<file path="config.mk">
export PLATFORM = asap7
export DESIGN_NAME = wb_packer
export DESIGN_NICKNAME = d
export VERILOG_FILES = /design/src/rtl/wb_packer_pkg.sv /design/src/rtl/wb_lane_pack.sv /design/src/rtl/wb_packer.sv
export SDC_FILE = /design/constraint.sdc
export NUM_CORES = 1
export LEC_CHECK = 0
export BUFFER_PORTS_ARGS = -buffer_cell BUFx2_ASAP7_75t_R
export CORE_MARGIN = 1.2
export CORE_UTILIZATION = 48
export CORNER = TC
export CTS_BUF_LIST = BUFx2_ASAP7_75t_R BUFx4_ASAP7_75t_R BUFx8_ASAP7_75t_R
export CTS_CLUSTER_DIAMETER = 30
export CTS_CLUSTER_SIZE = 10
export DETAILED_ROUTE_END_ITERATION = 12
export HOLD_SLACK_MARGIN = 10.0
export PLACE_DENSITY = 0.73
export SLEW_MARGIN = 10
export SYNTH_ARGS = -nofsm -noshare
export SYNTH_HDL_FRONTEND = slang
export SYNTH_SLANG_ARGS = --single-unit
</file>
<file path="constraint.sdc">
# times in ps, capacitances in fF
create_clock -name clk -period 801 [get_ports clk]
set_clock_uncertainty 10 [all_clocks]
set_input_delay 160.2 -clock clk [delete_from_list [all_inputs] [get_ports clk]]
set_output_delay 160.2 -clock clk [all_outputs]
set_load 0.5 [all_outputs]
</file>
<file path="src/rtl/wb_packer_pkg.sv">
// Shared constants for the write-back packer: burst geometry and FSM encoding.
package wb_packer_pkg;
   localparam int DEF_BURST_LEN = 8;
   localparam int FP16_W        = 16;

   localparam logic [1:0] ST_ACCUM = 2'd0;
   localparam logic [1:0] ST_FLUSH = 2'd1;
   localparam logic [1:0] ST_REQ   = 2'd2;
endpackage

</file>
<file path="src/rtl/wb_lane_pack.sv">
// Lane counter, pack register and mask generation; emits one registered packed
// word per completed burst, or a zero-filled partial word on flush.
module wb_lane_pack
   import wb_packer_pkg::*;
#(
   parameter int BURST_LEN = DEF_BURST_LEN
) (
   input  logic                          clk,
   input  logic                          rst_n,
   input  logic                          en,
   input  logic [FP16_W-1:0]             data,
   input  logic                          flush,
   output logic [FP16_W*BURST_LEN-1:0]   word,
   output logic [BURST_LEN-1:0]          mask,
   output logic                          done
);
   localparam int CNT_W = $clog2(BURST_LEN);
   localparam logic [CNT_W-1:0] LAST = CNT_W'(BURST_LEN-1);

   logic [CNT_W-1:0]                     lane_cnt;
   logic [BURST_LEN-1:0][FP16_W-1:0]     pack, pack_nxt, part_word;
   logic [BURST_LEN-1:0]                 part_mask;
   logic                                 last_lane;

   assign last_lane = en && (lane_cnt == LAST);

   always_comb begin
      pack_nxt = pack;
      if (en) pack_nxt[lane_cnt] = data;
   end

   // Lanes at or above lane_cnt hold stale data from an earlier burst.
   for (genvar g = 0; g < BURST_LEN; g++) begin : g_lane
      localparam logic [CNT_W-1:0] IDX = CNT_W'(g);
      assign part_mask[g] = IDX < lane_cnt;
      assign part_word[g] = part_mask[g] ? pack[g] : '0;
   end

   // word/mask form the output buffer, so pack refills while a write drains.
   always_ff @(posedge clk or negedge rst_n) begin
      if (!rst_n) begin
         lane_cnt <= '0;
         pack     <= '0;
         word     <= '0;
         mask     <= '0;
         done     <= 1'b0;
      end else begin
         done <= 1'b0;
         pack <= pack_nxt;
         if (last_lane) begin
            lane_cnt <= '0;
            word     <= pack_nxt;
            mask     <= '1;
            done     <= 1'b1;
         end else if (flush) begin
            lane_cnt <= '0;
            if (lane_cnt != '0) begin
               word <= part_word;
               mask <= part_mask;
               done <= 1'b1;
            end
         end else if (en) begin
            lane_cnt <= lane_cnt + 1'b1;
         end
      end
   end
endmodule

</file>
<file path="src/rtl/wb_packer.sv">
// Result-stream packer: collects FP16 words into bursts, writes them to the
// output RAM, flushes on gemm_finish and hands the buffer to the DMA.
module wb_packer
   import wb_packer_pkg::*;
#(
   parameter int BURST_LEN = DEF_BURST_LEN,
   parameter int ADDR_W    = 10
) (
   input  logic                          clk,
   input  logic                          rst_n,
   input  logic                          output_en,
   input  logic [FP16_W-1:0]             output_data,
   input  logic                          gemm_finish,
   output logic                          o_ram_wr_en,
   output logic [ADDR_W-1:0]             o_ram_wr_addr,
   output logic [FP16_W*BURST_LEN-1:0]   o_ram_wr_data,
   output logic [BURST_LEN-1:0]          o_ram_wr_mask,
   output logic                          wb_req,
   output logic [ADDR_W:0]               wb_words,
   input  logic                          wb_ack,
   output logic                          err_overrun
);
   localparam logic [ADDR_W-1:0] ADDR_MAX = '1;

   logic [1:0]        state;
   logic              accept, flush, done, full, wr_fire;
   logic [ADDR_W:0]   word_cnt;
   logic [ADDR_W-1:0] wr_addr;

   assign accept = output_en && (state == ST_ACCUM);
   assign flush  = (state == ST_FLUSH);

   wb_lane_pack #(.BURST_LEN(BURST_LEN)) u_lane_pack (
      .clk   (clk),
      .rst_n (rst_n),
      .en    (accept),
      .data  (output_data),
      .flush (flush),
      .word  (o_ram_wr_data),
      .mask  (o_ram_wr_mask),
      .done  (done)
   );

   assign full          = word_cnt[ADDR_W];
   assign wr_fire       = done && !full;
   assign o_ram_wr_en   = wr_fire;
   assign o_ram_wr_addr = wr_addr;

   // A flush write lands on the first REQ cycle; hold off the request until
   // it has been counted so wb_words is final when wb_req rises.
   assign wb_req   = (state == ST_REQ) && !done;
   assign wb_words = wb_req ? word_cnt : '0;

   always_ff @(posedge clk or negedge rst_n) begin
      if (!rst_n) begin
         state       <= ST_ACCUM;
         word_cnt    <= '0;
         wr_addr     <= '0;
         err_overrun <= 1'b0;
      end else begin
         if ((output_en && state != ST_ACCUM) || (done && full))
            err_overrun <= 1'b1;
         if (wr_fire) begin
            word_cnt <= word_cnt + 1'b1;
            if (wr_addr != ADDR_MAX) wr_addr <= wr_addr + 1'b1;
         end
         case (state)
            ST_ACCUM: if (gemm_finish) state <= ST_FLUSH;
            ST_FLUSH: state <= ST_REQ;
            ST_REQ: begin
               if (wb_req && wb_ack) begin
                  state    <= ST_ACCUM;
                  word_cnt <= '0;
                  wr_addr  <= '0;
               end
            end
            default: state <= ST_ACCUM;
         endcase
      end
   end
endmodule

</file>
After elaboration in Yosys (flattened, before gate mapping). Index checks and enable logic that the tools add are counted.

Add/subtract/negate cells: 3. $lt $le $gt $ge: 9. Equal/unequal tests: 6. Mux-type cells: 34. Reductions and logical operators: 19.

Operators with widths (count): two-way mux 128 bit (4); bitwise mux 128 bit (1); two-way mux 16 bit (8); demux 16 bit (select 3 bit) (1); two-way mux 11 bit (4); two-way mux 10 bit (4); two-way mux 8 bit (3); adder 11 x 1 -> 11 bit (second input constant) (1); adder 10 x 1 -> 10 bit (second input constant) (1); != test 10 bit (second input constant) (1); < comparator 3 bit (first input constant) (3); two-way mux 3 bit (3); logical AND 1 bit (8); < comparator 1 x 3 -> 1 bit (first input constant) (2); < comparator 2 x 3 -> 1 bit (first input constant) (2); one-hot mux 2 bit (3 select lines) (1); nonzero test 2 bit (3); nonzero test 3 bit (2); < comparator 3 x 4 -> 1 bit (second input constant) (1); two-way mux 2 bit (2); AND reduction 2 bit (2); adder 3 x 1 -> 3 bit (second input constant) (1); == test 3 bit (second input constant) (1); greater-or-equal comparator 3 x 1 -> 1 bit (second input constant) (1); other kinds (8) (11).

Register bits after elaboration: 292.

Logic depth before layout (Yosys ltp). Gate-level depths: netlist of run 1.

Depth after elaboration: 7. Gate-level depth with buffers: 9. Mapped depth without buffers: 5.

Cells and area by module. From an unflattened synthesis of run 1, not the netlist that was laid out.

Cell total of the unflattened synthesis: 995. Area, all modules: 171.548 sq um.

By module, submodules not included: wb_lane_pack (times used 1, cells each 859, area each 151.880 sq um); wb_packer (times used 1, cells each 136, area each 19.668 sq um).

Least setup slack after synthesis of run 1. OpenSTA, ideal clock, no wires.

Kind: input to register. From: in output_en. To: reg u_lane_pack.word[71]. Arrival: 348.2 ps. Slack: 415.3 ps. Cell stages on the path: 7. Cell sequence: BUFx4f -> INVx2 -> OR3x1 -> AO221x1 -> BUFx3 -> BUFx2 -> OAI22x1.

Cells in the longest elaborated chain, start to end: 4. Elaborated cells between the ends (all ways): 7.

RTL lines: from (decl) (RTL line wb_packer.sv:11) `input logic output_en,`; logical AND 1 bit * (RTL line wb_packer.sv:30) `assign accept = output_en && (state == ST_ACCUM);`; logical AND 1 bit (RTL line wb_lane_pack.sv:25) `assign last_lane = en && (lane_cnt == LAST);`; nonzero test 2 bit (no source line); AND reduction 2 bit (no source line); to (signal assigned) (RTL line wb_lane_pack.sv:52) `word <= pack_nxt;`; to (signal assigned) (RTL line wb_lane_pack.sv:58) `word <= part_word;`; to (decl) (RTL line wb_lane_pack.sv:13) `output logic [FP16_W*BURST_LEN-1:0] word,`.

Mark *: on every way between the ends. The rest lies on a longest branch, timed or not. A chain may end at the register's enable or synchronous reset.

Final worst setup path of run 1.
From: reg state[0]. To: out wb_words[10].

Cells in the longest elaborated chain, start to end: 3.

RTL lines: from (decl) (RTL line wb_packer.sv:25) `logic [1:0] state;`; from (signal assigned) (RTL line wb_packer.sv:56) `state <= ST_ACCUM;`; from (signal assigned) (RTL line wb_packer.sv:68) `ST_ACCUM: if (gemm_finish) state <= ST_FLUSH;`; from (signal assigned) (RTL line wb_packer.sv:69) `ST_FLUSH: state <= ST_REQ;`; == test 2 bit (RTL line wb_packer.sv:51) `assign wb_req = (state == ST_REQ) && !done;`; logical AND 1 bit (RTL line wb_packer.sv:51); two-way mux 11 bit (RTL line wb_packer.sv:52) `assign wb_words = wb_req ? word_cnt : '0;`; to (decl) (RTL line wb_packer.sv:19) `output logic [ADDR_W:0] wb_words,`.

No other way between the ends.

==> flow_summary.toml, run 1 <==
[critical_path]
cp_data_required_time_ps = 631
cp_common_cell = "INVx1"
path_class = "flop to primary output"
arrival_ps = 410
crit_family = "flip-flops"
crit_chain = "INVx1 -> OR3x1 -> INVx1 -> AND2x2 -> BUFx2"
worst_setup_path_start_kind = "flop"
worst-path-max-fanout = 19
cpMaxStageDelayCell = "DFFASRHQNx1"
max_stage_delay_ps = 114
end_kind = "primary output"
path_buf_inv = 3

[logic_synthesis]
synth_common_cells = "DFFASRHQNx1, INVx1, AO21x1"
synthFlopType = "DFFASRHQNx1"
synth_top_area_share_pct = 60.0
ys_ff_latch = 276
synth_area_per_cell_um2 = 0.169
seq_area_frac_synth_pct = 60.0
synth.most_common_cell = "DFFASRHQNx1"
postSynthCellCount = 1029
synth_comb_area_leader = "compound AO/OA/AOI/OAI gates"
yosys.area_share.simple_pct = 10.4
synth_compound_area_share_pct = 20.7
synth_async_sr_flop_share_pct = 100
ys_warn_count = 1
netlist_area_um2 = 174
synthXorXnorAreaFrac_pct = 0.276
ys_types = 34
yosys-top-cells-area = "DFFASRHQNx1, OAI22x1, AO21x1"
synth_top_cell_by_area = "DFFASRHQNx1"
synth_fa_ha_area_share_pct = 0

[pwr]
ir_drop_mv = 2.26
power_density_mw_per_mm2 = 7870
static-leakage-power_uw = 0.122

[layout]
post-route-util_pct = 56.3
nFillCells = 1892
nNetsFinal = 1477
stdcell_count = 1596
n_antenna_cell = 0
layout-drive-gt1-share_pct = 18.8
area_growth_pct = 16.1

[clock_tree]
cts_max_level = 1
cts_resized = 0
clockBufferDepth = 3
cts.reportedPaths.clkPinSlew_ps = 15
clock-sinks = 276
cts_tree = "built"
postCtsHoldBufs = 0
numCtsBuffers = 31
insertion_delay_ps = 104
cts-root-buf = "BUFx4"
cts_setup_buffers = 0

[sta]
tns_ps = 0
slew_headroom_pct = 22.6
clock.fmax_mhz = 1720
slew_viol_final = 0
period_share_pct = 72.4
worst_slew_pin_slew_ps = 248
hold_viol_final = 0
rsz0062_at_grt = "false"
setup-violations-final = 0
period_needed_ps = 580

[routing]
vias = 11300
wirelength_um = 3680
ant_nets = 0
viasPerCell = 7.06
drt-m2-wl_um = 1320
drt_iter0_drc = 327
wl_m4_um = 428
drc = 0
firstDrtPassIters = 4
wl_per_cell_um = 2.30
wl_m3_um = 1810

[placement]
place_congestion = 0.566
dp_hpwl_um = 2440
dp.cells = 1563
port_buffers = 180

[grt]
grt_pass1_vias = 10100
grt_max_degree = 142
grt_use_total_pct = 9.50
grt-ovfl-total = 0
grt_first_pass_wirelength_um = 5630

[run_status]
outcome = "completed"

[floorplan]
die_w_um = 21.5
dieArea_um2 = 460
ioPinCount = 181
rows = 70
coreArea_um2 = 359
start_util_pct = 48.5
die_h_um = 21.5

[run]
maxCapViolCount = 0

[min_path]
hold_path.class = "flop to flop"
worst paths after layout:
check	start	end	slack [ps]	depth (start not counted)
min in group asynchronous	rst_n	u_lane_pack.word[60]	64	1
worst min register to register	u_lane_pack.pack[64]	u_lane_pack.word[64]	44	1
worst max-delay path	state[0]	wb_words[10]	221	5
max in group asynchronous	rst_n	u_lane_pack.pack[12]	491	2
worst min-delay path	u_lane_pack.pack[64]	u_lane_pack.word[64]	44	1
worst max register to register	state[0]	u_lane_pack.word[8]	236	6
per-layer routing:
layer,vias to the layer above,GRT usage [%],part of all wire [%]
M1,3962,-,-
M2,6371,22.9,36
M3,795,19.1,49
M4,145,2.46,12
M5,0,2.19,3.4
M6,0,0,0
M7,-,0,0
report_power, final:
group	internal [µW]	leakage (µW)	switching (µW)
clock network	125	0.00720	129
logic	276	0.0684	272
registers	630	0.0459	160
placed cells by master, fill, tap and decap left out, drive strengths merged, types with 30 or more instances in the layout:
| master | Yosys | layout |
|---|---|---|
| OAI21 | 30 | 30 |
| AOI21 | 35 | 35 |
| BUF | 68 | 218 |
| DFFASRHQN | 276 | 276 |
| OAI22 | 80 | 80 |
| AO21 | 123 | 123 |
| INV | 165 | 167 |
| NOR2 | 108 | 108 |
| TIEHI | 1 | 276 |
layout make-up:
class                           count  area (µm²)  area share [%]
Sequential cell                   276         105            51.7
Multi-Input combinational cell    519        54.8            27.1
Timing Repair Buffer              187        14.1            6.96
Tie cell                          276        12.1            5.97
Inverter                          165        7.29            3.60
Clock buffer                       31        5.21            2.57
Tap cell                          140        4.08            2.02
Clock inverter                      2       0.146          0.0721
flip-flops by register name, summed over array words and instances, names as in the netlist:
signal                flops
u_lane_pack.word        128
u_lane_pack.pack        112
u_lane_pack.mask          8
state                     2
o_ram_wr_addr            10
u_lane_pack.done          1
word_cnt                 11
err_overrun               1
u_lane_pack.lane_cnt      3
through the flow:
stage          instance area, µm²  hold WS, ps  power (µW)  setup slack [ps]
6_report                      202         44.1        1590               221
2_1_floorplan                 186         43.9        1220               415
5_1_grt                       202         45.6        1650               201
3_3_place_gp                  197         46.4        1340               224
3_5_place_dp                  197         46.6        1350               217
4_1_cts                       202         42.6        1600               219
logic make-up (layout without fill, tap and decap cells):
kind of cell,count (synthesis),in the layout
compound gates,319,319
buf+inv,233,385
other cells,1,276
xor+xnor,3,3
flops,276,276
simple gates,197,197
No activity file was read; power rests on OpenSTA's default activity.
==> run 2, diff against run 1 <==
--- a/config.mk
+++ b/config.mk
@@ -5,6 +5,7 @@
 export SDC_FILE = /design/constraint.sdc
 export NUM_CORES = 1
 export LEC_CHECK = 0
+export ABC_AREA = 1
 export BUFFER_PORTS_ARGS = -buffer_cell BUFx2_ASAP7_75t_R
 export CORE_MARGIN = 1.2
 export CORE_UTILIZATION = 48
@@ -14,7 +15,7 @@
 export CTS_CLUSTER_SIZE = 10
 export DETAILED_ROUTE_END_ITERATION = 12
 export HOLD_SLACK_MARGIN = 10.0
-export PLACE_DENSITY = 0.73
+export PLACE_DENSITY = 0.76
 export SLEW_MARGIN = 10
 export SYNTH_ARGS = -nofsm -noshare
 export SYNTH_HDL_FRONTEND = slang
==> constraint.sdc (replaced) <==
# times in ps, capacitances in fF
create_clock -name clk -period 520 [get_ports clk]
set_clock_uncertainty 10 [all_clocks]
set_input_delay 104 -clock clk [delete_from_list [all_inputs] [get_ports clk]]
set_output_delay 104 -clock clk [all_outputs]
set_load 0.5 [all_outputs]
==> run 2 against run 1 <==
  * Hold slack got worse by 24 ps
  * Count of clock-buffer cells in the layout is the same
  * Die area fell by 0.40%
  * Area after synthesis down 0.45%
  * Utilization is 1.5 points higher
  * Sequential cell count did not move
  * Total power is 32% higher
  * Combinational power is 18% higher
  * Critical path type unchanged
==> flow_summary.toml, run 2 <==
[logic_synthesis]
synth_area_per_cell_um2 = 0.164
ys_types = 27
synthFlopType = "DFFASRHQNx1"
seq_area_frac_synth_pct = 60.3
yosys-top-cells-area = "DFFASRHQNx1, OAI22x1, NOR2x1"
synth_async_sr_flop_share_pct = 100
synth.most_common_cell = "DFFASRHQNx1"
netlist_area_um2 = 173
postSynthCellCount = 1055
synth_common_cells = "DFFASRHQNx1, INVx1, NOR2x1"
ys_warn_count = 1
synth_top_cell_by_area = "DFFASRHQNx1"
ys_ff_latch = 276
synth_top_area_share_pct = 60.3

[critical_path]
regToRegEndpoint = "u_lane_pack.word[67]"
timing.rr.start = "u_lane_pack.lane_cnt[1]"
worst-r2r-cell-count = 6
arrival_ps = 337
setup.worst_path.start = "state[1]"
worst-path-max-fanout = 12
r2r_slack_ps = 95
path_class = "flop to primary output"
worst_setup_path_start_kind = "flop"
end_kind = "primary output"
crit_path_end = "wb_words[1]"
cp_data_required_time_ps = 406

[sta]
rsz0062_at_grt = "false"
slew_headroom_pct = 32.4
clock.fmax_mhz = 2220
setup-violations-final = 0
period_needed_ps = 451
slew_viol_final = 0
period_share_pct = 86.7
hold_viol_final = 0
whs_ps = 20.1
tns_ps = 0
worst_slew_pin_slew_ps = 216

[min_path]
min_from = "output_en"
hold_path.class = "primary input to flop"
holdPathStages = 2

[grt]
grt_max_degree = 100
grt-ovfl-total = 0
grt_pass1_vias = 10100
grt_use_total_pct = 9.86
grt_first_pass_wirelength_um = 5770

[clock_tree]
cts_max_level = 1
cts-root-buf = "BUFx4"
clockBufferDepth = 3
cts_tree = "built"
cts.reportedPaths.clkPinSlew_ps = 17
clock-sinks = 276
numCtsBuffers = 31
insertion_delay_ps = 103
cts_setup_buffers = 0

[routing]
wl_per_cell_um = 2.32
ant_nets = 0
wirelength_um = 3780
firstDrtPassIters = 4
vias = 11200
drt_iter0_drc = 351
viasPerCell = 6.86
drc = 0

[floorplan]
dieArea_um2 = 458
start_util_pct = 49.1
ioPinCount = 181
rows = 69
coreArea_um2 = 353
die_w_um = 21.4
die_h_um = 21.4

[layout]
area_growth_pct = 17.7
n_antenna_cell = 0
final_cell_mix = "DFFASRHQNx1, TIEHIx1, INVx1"
post-route-util_pct = 57.8
layout-drive-gt1-share_pct = 17.8
reg.largest.list = "u_lane_pack.word (128), u_lane_pack.pack (112), word_cnt (11)"
nNetsFinal = 1515
largest_reg_flops = 128
regMostFlops = "u_lane_pack.word"

[run]
maxCapViolCount = 0

[pwr]
static-leakage-power_uw = 0.135
ir_drop_mv = 2.78
power_density_mw_per_mm2 = 10300

[placement]
place_congestion = 0.555
dp_hpwl_um = 2560
port_buffers = 180

[run_status]
outcome = "completed"
[run 2: cell count changes after synthesis, sizes merged, moves of 8 or more]
cell   delta
OA211     -8
OR3      -13
OR4      -22
NAND2    +51
AO21     -49
INV      +40
AOI21     +9
OAI22    +16
NOR2     +20
[run 2: layout make-up]
type / instances / area (µm²)
repair buffers: 199 / 15.4
clock inverters: 1 / 0.0729
flip-flops and latches: 276 / 105
well taps: 138 / 4.02
multi-input cells: 505 / 53.7
clock buffers: 31 / 5.21
inverters: 205 / 8.98
fillers: 1847 / 149
tie cells: 276 / 12.1
[run 2: critical path, stage by stage, from the launching register on]
cell and delay [ps]:
DFFASRHQNx1 67, INVx1 21, AND2x2 29, NAND2x1 62, NOR2x1 24, BUFx2 25
[run 2: per-stage QoR]
step	setup WS, ps	cells	instance area (µm²)	total power, µW
3_3_place_gp	88.5	1595	198	1710
6_report	69.0	1631	204	2110
3_5_place_dp	82.5	1595	198	1720
2_1_floorplan	200	1330	185	1540
5_1_grt	53.8	1631	204	2180
4_1_cts	68.9	1629	204	2110
[run 2: routing by layer]
| metal | vias up | track usage (%) | wire length [µm] |
|---|---|---|---|
| M1 | 3913 | - | - |
| M2 | 6354 | 23.9 | 1390 |
| M3 | 778 | 20.1 | 1860 |
| M4 | 136 | 2.58 | 424 |
| M7 | - | 0 | 0 |
| M5 | 0 | 1.82 | 104 |
| M6 | 0 | 0 | 0 |
[run 2: worst min-delay path by stage]
stage	endpoint	slack, ps
global placement	u_lane_pack.mask[0]	46
global route	err_overrun	14
finish	err_overrun	20
detailed placement	u_lane_pack.mask[0]	46
CTS	err_overrun	16
floorplan	u_lane_pack.mask[0]	44
[run 2: cell families after synthesis]
family / Yosys count / share of synthesized area [%]
compound gates: 287 / 19.7
flops: 276 / 60.3
buf+inv: 273 / 8.71
simple gates: 217 / 11.1
xor+xnor: 1 / 0.0925
other cells: 1 / 0.0252
[run 2: report_power, final]
part	internal [µW]	switching (µW)	total [µW]
Sequential	869	199	1070
Clock	192	200	392
Combinational	316	329	646
Total	1380	729	2110
[run 2: what timing repair did]
action	in CTS	in global routing
hold endpoints to repair	16	27
gates resized for setup	0	0
endpoints found under the setup margin	0	0
hold buffers	2	1
